`config.mk`:
```
export PLATFORM = ihp-sg13g2
export DESIGN_NAME = div_seq_param
export DESIGN_NICKNAME = d
export VERILOG_FILES = /design/src/rtl/div_pkg.sv /design/src/rtl/div_step.sv /design/src/rtl/div_seq_param.sv
export SDC_FILE = /design/constraint.sdc
export NUM_CORES = 1
export LEC_CHECK = 0
export BUFFER_PORTS_ARGS = -buffer_cell sg13g2_buf_2
export CAP_MARGIN = 20
export CORE_ASPECT_RATIO = 1.2
export CORE_MARGIN = 20
export CORE_UTILIZATION = 54
export DETAILED_ROUTE_END_ITERATION = 8
export GPL_ROUTABILITY_DRIVEN = 0
export PLACE_DENSITY = 0.72
export SKIP_CTS_REPAIR_TIMING = 1
export SYNTH_ARGS = -nofsm -noshare
export SYNTH_HDL_FRONTEND = slang
export SYNTH_SLANG_ARGS = --single-unit
```
`constraint.sdc`:
```
create_clock -name clk -period 1.7 [get_ports clk]
set_input_delay 0.255 -clock clk [delete_from_list [all_inputs] [get_ports clk]]
set_output_delay 0.255 -clock clk [all_outputs]
set_load 0.01 [all_outputs]
```
`src/rtl/div_pkg.sv`:
```
// div_pkg: state encoding and operand helpers shared by the sequential divider.
package div_pkg;

   typedef enum logic [1:0] {
      ST_IDLE,
      ST_CALC,
      ST_FIX,
      ST_DONE
   } div_state_t;

   // Widest operand abs_w can condition; divider instances must not exceed it.
   localparam int unsigned ABS_MAX_W = 64;

   // Magnitude of the low 'width' bits of value (zero-extended by the caller).
   // Signed MIN maps onto itself, which is the correct unsigned magnitude.
   function automatic logic [ABS_MAX_W-1:0] abs_w(
      input logic [ABS_MAX_W-1:0] value,
      input int unsigned          width,
      input logic                 is_signed
   );
      logic [ABS_MAX_W-1:0] sign_bit;
      sign_bit = (value >> (width - 1)) & ABS_MAX_W'(1);
      if (is_signed && (sign_bit != '0)) return '0 - value;
      return value;
   endfunction

endpackage

```
`src/rtl/div_step.sv`:
```
// div_step: one combinational restoring-division iteration.
module div_step #(
   parameter int unsigned WIDTH = 8
) (
   input  logic [WIDTH:0]   rem_in,
   input  logic [WIDTH-1:0] quo_in,
   input  logic [WIDTH-1:0] divisor,
   output logic [WIDTH:0]   rem_out,
   output logic [WIDTH-1:0] quo_out
);

   logic [WIDTH+1:0] rem_shift;
   logic             fits;

   // Shift the next dividend bit into the remainder and subtract when the divisor fits
   always_comb begin
      rem_shift = {rem_in, quo_in[WIDTH-1]};
      fits      = (rem_shift >= (WIDTH+2)'(divisor));
      quo_out   = {quo_in[WIDTH-2:0], fits};
      rem_out   = (WIDTH+1)'(rem_shift);
      if (fits) rem_out = (WIDTH+1)'(rem_shift - (WIDTH+2)'(divisor));
   end

endmodule

```
`src/rtl/div_seq_param.sv`:
```
// div_seq_param: multi-cycle signed/unsigned divider with start/busy handshake,
// divide-by-zero flag and fixed WIDTH+2 cycle latency.
module div_seq_param
   import div_pkg::*;
#(
   parameter int unsigned WIDTH     = 8,
   parameter bit          SIGNED_EN = 1'b1
) (
   input  logic             clk,
   input  logic             rst,
   input  logic             start,
   input  logic             signed_mode,
   input  logic [WIDTH-1:0] A,
   input  logic [WIDTH-1:0] B,
   output logic             busy,
   output logic             out_valid,
   output logic [WIDTH-1:0] Q,
   output logic [WIDTH-1:0] R,
   output logic             div_by_zero
);

   localparam int unsigned CNT_W = $clog2(WIDTH);

   div_state_t       state, state_nxt;
   logic [CNT_W-1:0] cnt;
   logic [WIDTH:0]   rem_q, rem_step;
   logic [WIDTH-1:0] quo_q, quo_step;
   logic [WIDTH-1:0] dvs_q, a_q;
   logic             neg_quo_q, neg_rem_q, dbz_q;
   logic             is_signed, sign_a, sign_b;
   logic [WIDTH-1:0] abs_a, abs_b;

   // Operand conditioning for the request currently on the inputs
   always_comb begin
      is_signed = SIGNED_EN && signed_mode;
      sign_a    = is_signed && A[WIDTH-1];
      sign_b    = is_signed && B[WIDTH-1];
      abs_a     = WIDTH'(abs_w(ABS_MAX_W'(A), WIDTH, is_signed));
      abs_b     = WIDTH'(abs_w(ABS_MAX_W'(B), WIDTH, is_signed));
   end

   div_step #(
      .WIDTH (WIDTH)
   ) u_step (
      .rem_in  (rem_q),
      .quo_in  (quo_q),
      .divisor (dvs_q),
      .rem_out (rem_step),
      .quo_out (quo_step)
   );

   // State register
   always_ff @(posedge clk) begin
      if (rst) state <= ST_IDLE;
      else     state <= state_nxt;
   end

   // Next-state decode and handshake outputs
   always_comb begin
      state_nxt = state;
      busy      = 1'b0;
      out_valid = 1'b0;
      case (state)
         ST_IDLE: if (start) state_nxt = ST_CALC;
         ST_CALC: begin
            busy = 1'b1;
            if (cnt == '0) state_nxt = ST_FIX;
         end
         ST_FIX: begin
            busy      = 1'b1;
            state_nxt = ST_DONE;
         end
         ST_DONE: begin
            out_valid = 1'b1;
            state_nxt = ST_IDLE;
         end
         default: state_nxt = ST_IDLE;
      endcase
   end

   // Operand capture, restoring iterations and sign-corrected result registers
   always_ff @(posedge clk) begin
      if (rst) begin
         cnt         <= '0;
         rem_q       <= '0;
         quo_q       <= '0;
         dvs_q       <= '0;
         a_q         <= '0;
         neg_quo_q   <= 1'b0;
         neg_rem_q   <= 1'b0;
         dbz_q       <= 1'b0;
         Q           <= '0;
         R           <= '0;
         div_by_zero <= 1'b0;
      end else begin
         case (state)
            ST_IDLE: begin
               if (start) begin
                  a_q       <= A;
                  quo_q     <= abs_a;
                  dvs_q     <= abs_b;
                  rem_q     <= '0;
                  neg_quo_q <= sign_a ^ sign_b;
                  neg_rem_q <= sign_a;
                  dbz_q     <= (B == '0);
                  cnt       <= CNT_W'(WIDTH - 1);
               end
            end
            ST_CALC: begin
               rem_q <= rem_step;
               quo_q <= quo_step;
               cnt   <= cnt - CNT_W'(1);
            end
            ST_FIX: begin
               div_by_zero <= dbz_q;
               if (dbz_q) begin
                  Q <= '1;
                  R <= a_q;
               end else begin
                  Q <= neg_quo_q ? ('0 - quo_q) : quo_q;
                  R <= neg_rem_q ? ('0 - rem_q[WIDTH-1:0]) : rem_q[WIDTH-1:0];
               end
            end
            default: ;
         endcase
      end
   end

endmodule

```
* Word level (Yosys, flattened, before mapping) *
Cells that the tools add are included.

word-level totals
  flip-flop bits (word level) = 58
  bits of input ports = 20
  output and inout port bits = 19
  logic and storage cells = 57

operators by class
  add/subtract/negate cells = 6
  order comparisons = 1
  equal/unequal tests = 5
  mux-type cells = 22
  bitwise gates (word level) = 1
  reduce and logical (&&, ||, !) cells = 10

operators by type and width
  cell                 number
  $mux 8               9
  $sub 1x8->8 const A  4
  $mux 9               2
  $pmux 9 s2           1
  $pmux 8 s2           1
  $ge 10x8->1          1
  $sub 9x8->9          1
  $logic_not 8->1      1
  $pmux 2 s4           1
  $pmux 3 s2           1
  $reduce_and 2->1     3
  $eq 2x2->1 const B   2
  $mux 1               4
  $mux 2               2
  $ne 2x2->1 const B   2
  $logic_not 3->1      1
  $mux 3               1
  $sub 3x1->3 const B  1
  $eq 2x1->1 const B   1
  $logic_and 1x1->1    2
  $logic_not 2->1      1
  $reduce_bool 2->1    1
  $reduce_or 2->1      1
  $xor 1x1->1          1

* Longest topological paths before layout *
Gate-level depths: netlist of the first run.

  depth after elaboration = 5
  gate-level depth with buffers = 12
  mapped depth without buffers = 8

* By module *
Synthesis of the first run repeated with hierarchy kept, for this count alone.

second synthesis, totals
  cells, all modules = 461
  area total of the unflattened synthesis = 6,810.7 µm²

by module, submodules not included
  module         times used  cells each  area an instance (µm²)  seq. area each (µm²)
  div_seq_param  1           361         5,829.2                 2,841.4
  div_step       1           100         981.4                   0.0

* Least setup slack after synthesis of the first run *
No wires, ideal clock.

  kind = flip-flop to flip-flop
  from = register rem_q[0]
  to = register rem_q[5]
  data arrival time = 1,353 ps
  required time = 1,568 ps
  path slack = 215 ps
  stages on the path, launching flop included = 12
  clock period less this slack = 1,485 ps
  cells stage by stage = dfrbpq_1 buf_16 nor2b_1 a21oi_2 a221oi_1 nand3_1 o21ai_1 buf_2 and2_2 buf_8 or4_1 nand4_1

between the ends
  word-level cells in the longest chain between the ends = 3
  elaborated cells between the ends (all ways) = 4
  those cells by class = 1 x add/sub; 1 x order compare; 2 x mux

RTL lines
  what                                        RTL line                        RTL
  start, declared                             div_seq_param.sv:26             logic [WIDTH:0] rem_q, rem_step;
  start signal, assigned                      div_seq_param.sv:110            rem_q <= rem_step;
  $sub 9x8->9 or $ge 10x8->1 (tied branches)  div_step.sv:21, div_step.sv:18
  $mux 9 *                                    div_step.sv:21                  if (fits) rem_out = (WIDTH+1)'(rem_shift - (WIDTH+2)'(divisor));
  $pmux 9 s2 *                                div_seq_param.sv:96             case (state)

Every way passes the cells marked *; elsewhere a longest branch is shown, timed or not.
A chain may end at the register's enable or synchronous reset.

* Worst setup path in the final report of the first run *
  from = register dvs_q[4]
  to = register rem_q[3]

between the ends
  word-level cells in the longest chain between the ends = 3

RTL lines
  what                    RTL line              RTL
  start, declared         div_seq_param.sv:28   logic [WIDTH-1:0] dvs_q, a_q;
  start signal, assigned  div_seq_param.sv:101  dvs_q <= abs_b;
  $ge 10x8->1             div_step.sv:18        fits = (rem_shift >= (WIDTH+2)'(divisor));
  $mux 9                  div_step.sv:21
  $pmux 9 s2              div_seq_param.sv:96

Every way passes these cells.

==> metrics.yaml, run 1 <==
clock_sinks: 58
violations: "max-fanout violations"
grt_pass1_wl_um: 21500
relSlewSlack_pct: 86.8
numPortBuffers: 38
power_density_mw_per_mm2: 492
worstSetupStartpoint: "dvs_q[4]"
cts-htree-levels: 4
startpoint_type: "flip-flop"
drv_fanout: 1
fin_cells: 589
grtUsagemetal3_pct: 11.5
cts_made_buffers: 17
core_area_sq_mm: 0.0119
grt.overflow.total: 0
grt_pass1_vias: 3465
grt_max_degree: 17
wl_per_cell_um: 21.7
numPlacedInstances: 565
grt_use_metal2_pct: 22.8
cts_tree: "built"
final_util_pct: 65.4
hold_class: "in -> reg"
crit_top_cell: "o21ai_1"
synthTopCellsByArea: "dfrbpq_1 42%, nand2_1 7.1%, xnor2_1 6.4%, nor2_1 5.8%, a21oi_1 5.6%"
critical_path.top_delay_family: "compound AO/OA/AOI/OAI gates"
synth_compound_area_share_pct: 13.9
drive_gt1_share_pct: 10.5
dp_hpwl_um: 10200
yosys.area.top_type_share_pct: 42.1
arrival_ns: 1.81
final-max-slew-violation-count: 0
hp-start: "A[5]"
ys_ff_latch: 58
ioPinCount: 39
die_width_um: 142
syn_avg_cell_area_sq_um: 14.3
drc_errors: 0
path_clk_slew_ns: 0.03
outcome: "finished, violations left"
seq_area_frac_synth_pct: 42.1
power_mw: 3.84
crit_buf_inv: 1
path_cells: "nor2b_2 > nor4_1 > a221oi_1 > nand3_1 > o21ai_1 > buf_1 > a21oi_1 > xnor2_1 > o21ai_1"
insertion_delay_ns: 0.33
grt_usage_pct: 8.32
synth_comb_area_leader: "simple AND/OR/NAND/NOR gates"
crit_type: "reg -> reg"
start_util_pct: 56.6
synth_xor_area_share_pct: 8.17
cp_slowest_stage_delay_ns: 0.23
yosysWarningCount: 1
antenna_found_initial: 0
cpMaxStageDelayCell: "dfrbpq_1"
tightest_slew_ns: 0.331
timing.final.ws_setup_ns: 0.0926
use_metal4_pct: 0.282
synth_top_area_cell: "dfrbpq_1"
critPathMaxFanout: 6
via_per_inst: 5.77
vias: 3399
whs_ns: 0.107
drt_iter0_drc: 209
finalClockSkew_ns: 0.00409
syn_to_final_growth_pct: 15.5
die_y_um: 163
post-route-period-util_pct: 94.6
dp_slack_ns: 0.144
timing.fmax_mhz: 622
fillers: 650
regToRegStartpoint: "dvs_q[4]"
antennaDiodeCount: 0
top_usage_layer: "Metal2"
synth.distinct_cells: 34
detail-route-antenna-nets: 0
drt_wl_total_um: 12800
final_nets: 605
max-vdd-ir-drop_v: 0.00695
yosys.area_share.simple_pct: 28.2
syn_inst: 473
muxShareOfSynthArea_pct: 0.537
period_needed_ns: 1.61
leakage_nw: 289
setup_violations: 0
clk_path_buf_depth: 2
end_kind: "flip-flop"
finalHoldViolations: 0
clock-root-buffer: "buf_4"
taps: 0
dr.pass1.iters: 4
drv_cap: 0
synth_area_sq_mm: 0.00675
cp_data_required_time_ns: 1.90
num_rows: 31
die-area_sq_mm: 0.0231
==> final timing paths <==
path	slack, ns	end	cells past startpoint
worst max-delay path	0.09	rem_q[3]	9
worst min-delay path	0.11	a_q[5]	3
worst max register to register	0.09	rem_q[3]	9
worst min register to register	0.30	R[1]	2
==> cell families (layout without fill, tap and decap cells) <==
| group | count (synthesis) | count (layout) |
|---|---|---|
| other | 1 | 58 |
| flip-flops | 58 | 58 |
| XOR/XNOR | 38 | 38 |
| buffers and inverters | 52 | 111 |
| AO/OA/AOI/OAI | 96 | 96 |
| AND/OR/NAND/NOR | 226 | 226 |
| multiplexers | 2 | 2 |
==> sequential cells by signal (all words and copies together) (netlist names), 2 cells and up <==
name and flops:
dvs_q 8, rem_q 9, Q 8, quo_q 8
cnt 3, a_q 8, state 2, R 8
==> tightest hold or removal path: stages <==
cell and delay [ns]:
buf_2 0.06, nand2_1 0.03, a21oi_1 0.05
==> power breakdown <==
part,switching [mW],internal [mW]
clock network,0.411,0.718
logic,0.382,0.264
registers,0.0740,1.99
total,0.868,2.97
==> through the flow <==
step,setup TNS (ns),instance area [sq um]
5_1_grt,-0.0158,7800
2_1_floorplan,0,7170
3_5_place_dp,0,7370
3_3_place_gp,0,7370
6_report,0,7800
4_1_cts,0,7790
==> synth_stat cells <==
cell and n:
nor3_2 1, buf_4 3, tiehi 1, and3_1 2, or4_1 3, a21o_1 2, nand3_1 9, xor2_1 8
nand3b_1 2, and2_1 5, nor4_1 8, dfrbpq_1 58, nand4_1 3, nor2b_1 17, nor3_1 31, a221oi_1 6
nor2b_2 3, a21oi_1 42, o21ai_1 33, inv_1 14, xnor2_1 30, or2_1 4, a21oi_2 1, nand2b_1 16
buf_1 28, nand2_1 66, nor2_1 54, nor2_2 1, and2_2 1, buf_8 1, buf_16 2, a22oi_1 12
buf_2 4, mux2_1 2
==> layout by cell type, fill, tap and decap left out, drive strengths merged, types with 20 or more instances in the layout <==
master,instances
buf,91
xnor2,30
tiehi,58
nor2,55
dfrbpq,58
nor2b,20
o21ai,33
inv,20
nand2,66
nor3,32
a21oi,43
==> metal layers <==
layer	wire, um	vias to the layer above	share of wire [%]
Metal1	-	1800	-
Metal2	7170	1511	56
Metal3	4990	86	39
Metal4	631	2	4.9
Metal5	11	-	0.086
==> area by class of cell <==
type                            instances  area (sq um)  area share, %
Tie cell                               58           421           5.40
Multi-Input combinational cell        362          3430           44.0
Inverter                               14          76.2          0.977
Timing Repair Buffer                   74           606           7.77
Sequential cell                        58          2840           36.4
Clock inverter                          6          32.7          0.419
Clock buffer                           17           392           5.02
No activity file was read; power rests on OpenSTA's default activity.
==> run 2: changes to the inputs <==
- SETUP_SLACK_MARGIN: default -> 0.5
==> run 2 against run 1 <==
  * The run still ends with max-fanout violations unresolved
  * Clock power increased by 6%
  * Register-to-register slack gained 0.06 ns
  * Total power increased by 4.0%
  * Clock-buffer cell count grew 7
  * Non-clock buffer count rose by 21
  * Critical path depth unchanged
  * Sequential power is essentially flat
  * Clock skew grew 0.0013 ns
  * Wire length rose by 3.1%
  * Critical path type unchanged
==> metrics.yaml, run 2 (synthesis gave the netlist of run 1 again) <==
antennaDiodeCount: 0  # unchanged
violations: "max-fanout violations"  # unchanged
final-max-slew-violation-count: 0  # unchanged
end_kind: "flip-flop"  # unchanged
crit_type: "reg -> reg"  # unchanged
numPortBuffers: 38  # unchanged
start_util_pct: 56.6  # unchanged
dp_hpwl_um: 10100  # was 10200 um
setup_violations: 0  # unchanged
core_area_sq_mm: 0.0119  # unchanged
final_cell_mix: "64 x nand2_1, 59 x buf_1, 58 x tiehi"  # was 66 x nand2_1, 58 x dfrbpq_1, 58 x tiehi
largest_reg_flops: 9  # unchanged
worstSetupStartpoint: "dvs_q[2]"  # was dvs_q[4]
hold_class: "in -> reg"  # unchanged
drc_errors: 0  # unchanged
wl_per_cell_um: 21.4  # was 21.7 um
antenna_found_initial: 0  # unchanged
taps: 0  # unchanged
cts-htree-levels: 4  # unchanged
die-area_sq_mm: 0.0231  # unchanged
ioPinCount: 39  # unchanged
timing.fmax_mhz: 646  # was 622 MHz
final_nets: 626  # was 605
finalHoldViolations: 0  # unchanged
clock_sinks: 58  # unchanged
path_clk_slew_ns: 0.03  # about the same
vias: 3511  # was 3399
drv_fanout: 1  # unchanged
relSlewSlack_pct: 88.5  # was 86.8%
power_mw: 3.99  # was 3.84 mW
rsz0062_at_grt: "true"
clock-root-buffer: "buf_4"  # unchanged
largest_register: "rem_q"  # unchanged
final_common_cell: "nand2_1"  # unchanged
cts_tree: "built"  # unchanged
hp-start: "A[3]"  # was A[5]
outcome: "finished, violations left"  # unchanged
leakage_nw: 272  # was 289 nW
detail-route-antenna-nets: 0  # unchanged
via_per_inst: 5.69  # was 5.77
grt_max_degree: 17  # unchanged
clk_path_buf_depth: 2  # unchanged
die_y_um: 163  # unchanged
arrival_ns: 1.76  # was 1.81 ns
finalSetupTns_ns: 0  # unchanged
max-vdd-ir-drop_v: 0.0101  # was 0.00695 V
grt_usage_pct: 8.08  # was 8.32%
finalClockSkew_ns: 0.00542  # was 0.00409 ns
cts_made_buffers: 17  # unchanged
regToRegStartpoint: "dvs_q[2]"  # was dvs_q[4]
die_width_um: 142  # unchanged
tightest_slew_ns: 0.289  # was 0.331 ns
postPlaceCellArea_sq_mm: 0.00739  # was 0.00737 sq mm
insertion_delay_ns: 0.33  # about the same
drt_wl_total_um: 13200  # was 12800 um
syn_to_final_growth_pct: 20.4  # was 15.5%
post-route-period-util_pct: 91.0  # was 94.6%
startpoint_type: "flip-flop"  # unchanged
drive_gt1_share_pct: 15.4  # was 10.5%
cp_data_required_time_ns: 1.91  # was 1.90 ns
period_needed_ns: 1.55  # was 1.61 ns
drv_cap: 0  # unchanged
grt.overflow.total: 0  # unchanged
dr.pass1.iters: 4  # unchanged
critPathMaxFanout: 7  # was 6
grt_pass1_wl_um: 21000  # was 21500 um
drt_iter0_drc: 231  # was 209
fin_area_sq_mm: 0.00813  # was 0.00780 sq mm
num_rows: 31  # unchanged
power_density_mw_per_mm2: 491  # was 492 mW/mm^2
grt_pass1_vias: 3482  # was 3465
## run 2: cell types whose count changed in the layout (fill, tap and decap cells not counted), sizes merged
| cell | delta |
|---|---|
| buf | +28 |
## run 2: path summary, 6_finish.rpt
kind,endpoint,slack (ns),cells after the start
setup / recovery,rem_q[7],0.15,9
hold / removal,a_q[3],0.11,3
setup reg to reg,rem_q[7],0.15,9
hold reg to reg,R[6],0.30,2
## run 2: layer usage
| metal | track usage, % | vias to the layer above | share of wire, % | wire length (um) |
|---|---|---|---|---|
| Metal3 | 11.8 | 101 | 40 | 5280 |
| Metal1 | - | 1851 | - | - |
| Metal2 | 21.5 | 1557 | 54 | 7150 |
| Metal4 | 0.101 | 2 | 5.7 | 750 |
| Metal5 | 0 | - | 0.18 | 24 |
## run 2: report_power, final
part / switching [mW] / internal [mW]
logic: 0.415 / 0.311
clock network: 0.432 / 0.764
registers: 0.0779 / 1.99
## run 2: layout make-up
| class | instances | area, sq um |
|---|---|---|
| clock buffer | 24 | 443 |
| clock inverter | 6 | 32.7 |
| fill | 635 | 3790 |
| inverter | 14 | 79.8 |
| multi-input combinational | 362 | 3510 |
| sequential | 58 | 2860 |
| tie | 58 | 421 |
| timing repair buffer | 95 | 782 |
## run 2: through the flow
stage          setup slack [ns]  hold slack [ns]  utilization [%]  cells
4_1_cts                   0.144            0.102             66.0    595
5_1_grt                  0.0704           0.0957             68.2    617
3_5_place_dp              0.165            0.293             62.0    565
3_3_place_gp              0.222            0.287             62.0    565
2_1_floorplan             0.254            0.278                -    530
6_report                  0.153            0.114             68.2    617
## run 2: critical path: stages (launching register included)
cell and delay [ns]:
dfrbpq_1 0.23, nor2b_2 0.16, nor4_2 0.06, a221oi_1 0.23
nand4_1 0.17, o21ai_1 0.13, buf_2 0.12, mux2_1 0.16
a22oi_1 0.08, a21o_1 0.08
==> run 3: changes to the inputs <==
- CELL_PAD_IN_SITES_DETAIL_PLACEMENT: default -> 1
- CELL_PAD_IN_SITES_GLOBAL_PLACEMENT: default -> 1
- CORE_UTILIZATION: 54 -> 47
- GPL_ROUTABILITY_DRIVEN: 0 -> default
- PLACE_DENSITY: 0.72 -> 0.79
==> run 3 against run 2 <==
  * The flow still finishes with violations (max-fanout violations)
  * Sequential share of layout area down 0.37 points
  * Flip-flop and latch count unchanged
  * Final cell count up 1.6%
  * Register-to-register slack worse by 0.03 ns
  * Global-route usage down 0.091 points
  * Total power up 1.7%
  * Cell area up 1.0%
  * Maximum frequency down 1.6%
  * Clock power about the same
  * Sequential power about the same
  * Wire length up 15%
==> metrics.yaml, run 3 (synthesis gave the netlist of run 1 again) <==
outcome: "finished, violations left"  # unchanged
violations: "max-fanout violations"  # unchanged
start_util_pct: 48.2  # was 56.6%
cts_tree: "built"  # unchanged
clock_sinks: 58  # unchanged
drv_cap: 0  # unchanged
clk_path_buf_depth: 2  # unchanged
grt_pass1_vias: 3543  # was 3482
timing.fmax_mhz: 636  # was 646 MHz
vias: 3599  # was 3511
cp_slowest_stage_delay_ns: 0.20  # was 0.23 ns
final_cell_mix: "66 x buf_1, 65 x nand2_1, 58 x tiehi"  # was 64 x nand2_1, 59 x buf_1, 58 x tiehi
setup_violations: 0  # unchanged
wl_metal4_um: 440  # was 750 um
detail-route-antenna-nets: 0  # unchanged
largest_reg_flops: 9  # unchanged
drc_errors: 0  # unchanged
drt_wl_total_um: 15100  # was 13200 um
path_depth: 10  # was 9
numPlacedInstances: 566  # was 565
hold_class: "in -> reg"  # unchanged
postPlaceCellArea_sq_mm: 0.00740  # was 0.00739 sq mm
antenna_found_initial: 0  # unchanged
cp_data_required_time_ns: 1.92  # was 1.91 ns
num_rows: 34  # was 31
ioPinCount: 39  # unchanged
fin_cells: 627  # was 617
crit_buf_inv: 2  # was 1
whs_ns: 0.109  # was 0.114 ns
regToRegStartpoint: "dvs_q[4]"  # was dvs_q[2]
numPortBuffers: 38  # unchanged
relSlewSlack_pct: 81.8  # was 88.5%
die_y_um: 171  # was 163 um
r2r_end: "rem_q[7]"  # unchanged
end_kind: "flip-flop"  # unchanged
power_density_mw_per_mm2: 494  # was 491 mW/mm^2
gp_congestion: 0.490
final_common_cell: "buf_1"  # was nand2_1
final_nets: 635  # was 626
hp-start: "A[5]"  # was A[3]
grt.overflow.total: 0  # unchanged
startpoint_type: "flip-flop"  # unchanged
via_per_inst: 5.74  # was 5.69
cts_made_buffers: 17  # unchanged
dp_hpwl_um: 11400  # was 10100 um
dr.pass1.iters: 4  # unchanged
tightest_slew_ns: 0.456  # was 0.289 ns
worstSetupEndpoint: "rem_q[7]"  # unchanged
critical_path.top_delay_family: "compound AO/OA/AOI/OAI gates"  # unchanged
die_width_um: 149  # was 142 um
fillers: 1027  # was 635
post-route-period-util_pct: 92.5  # was 91.0%
worstSetupStartpoint: "dvs_q[4]"  # was dvs_q[2]
antennaDiodeCount: 0  # unchanged
final-max-slew-violation-count: 0  # unchanged
drv_fanout: 1  # unchanged
period_needed_ns: 1.57  # was 1.55 ns
finalSetupTns_ns: 0  # unchanged
largest_register: "rem_q"  # unchanged
drt_iter0_drc: 163  # was 231
wl_per_cell_um: 24.1  # was 21.4 um
core_area_sq_mm: 0.0140  # was 0.0119 sq mm
path_cells: "nor2b_2 > nor2_2 > a221oi_1 > buf_1 > nand4_1 > o21ai_1 > buf_2 > mux2_1 > a22oi_1 > a21o_1"  # was nor2b_2 > nor4_2 > a221oi_1 > nand4_1 > o21ai_1 > buf_2 > mux2_1 > a22oi_1 > a21o_1
taps: 0  # unchanged
grt_pass1_wl_um: 22900  # was 21000 um
syn_to_final_growth_pct: 21.7  # was 20.4%
path_clk_slew_ns: 0.03  # about the same
cts-htree-levels: 4  # unchanged
r2r_slack_ns: 0.13  # was 0.15 ns
clock-root-buffer: "buf_4"  # unchanged
grt_usage_pct: 7.99  # was 8.08%
leakage_nw: 331  # was 272 nW
r2r_cells: 10  # was 9
finalHoldViolations: 0  # unchanged
rsz0062_at_grt: "true"  # unchanged
arrival_ns: 1.79  # was 1.76 ns
crit_type: "reg -> reg"  # unchanged
cpMaxStageDelayCell: "a221oi_1"  # was dfrbpq_1
die-area_sq_mm: 0.0256  # was 0.0231 sq mm
grt_max_degree: 17  # unchanged
fin_area_sq_mm: 0.00822  # was 0.00813 sq mm
drive_gt1_share_pct: 16.1  # was 15.4%
max-vdd-ir-drop_v: 0.00454  # was 0.0101 V
wl_metal2_um: 9340  # was 7150 um
wl_metal3_um: 5340  # was 5280 um
insertion_delay_ns: 0.33  # about the same
critPathMaxFanout: 5  # was 7
finalClockSkew_ns: 0.00622  # was 0.00542 ns
run 3: cell types whose count changed in the layout (fill, tap and decap cells not counted), moves of 2 or more:
cell     change
a21oi_1      -2
a21oi_2      +2
buf_1        +7
buf_2        +3
nor2b_1      -2
nor2b_2      +2
run 3: worst min path at each step:
stage                     slack, ns     end  depth (start not counted)
final                          0.11  a_q[5]                          3
after global routing            0.1  a_q[5]                          3
after CTS                       0.1  a_q[5]                          3
after detailed placement       0.29    R[4]                          2
after global placement         0.29    R[1]                          2
after floorplan                0.28  a_q[0]                          2
run 3: where the power goes:
group          internal [mW]  switching [mW]  total (mW)
clock network          0.771           0.445        1.22
registers               1.99          0.0744        2.07
logic                  0.329           0.450       0.779
run 3: stage by stage:
| step | worst slack, ns | util (%) | total power [mW] |
|---|---|---|---|
| 6_report | 0.128 | 58.7 | 4.06 |
| 4_1_cts | 0.0331 | 56.3 | 3.95 |
| 3_5_place_dp | 0.0748 | 52.8 | 2.73 |
| 5_1_grt | 0.0184 | 58.7 | 4.23 |
| 2_1_floorplan | 0.254 | - | 2.60 |
| 3_3_place_gp | 0.151 | 52.8 | 2.71 |
run 3: per-layer routing:
metal / part of all wire [%] / GRT usage [%] / vias to the layer above
Metal1: - / - / 1868
Metal2: 62 / 23.4 / 1645
Metal3: 35 / 10.1 / 84
Metal4: 2.9 / 0.164 / 2
Metal5: 0.046 / 0 / -
run 3: final cells by class:
class	count	area (sq um)	share of cell area (%)
inverters	14	78.0	0.950
clock inverters	6	32.7	0.398
tie cells	58	421	5.12
repair buffers	104	844	10.3
flip-flops and latches	58	2860	34.8
clock buffers	25	450	5.48
multi-input cells	362	3530	43.0
run 3: worst min-delay path: cells and delay by family:
family	cells	cell delay [ns]
compound gates	1	0.05
buf+inv	1	0.06
simple gates	1	0.03
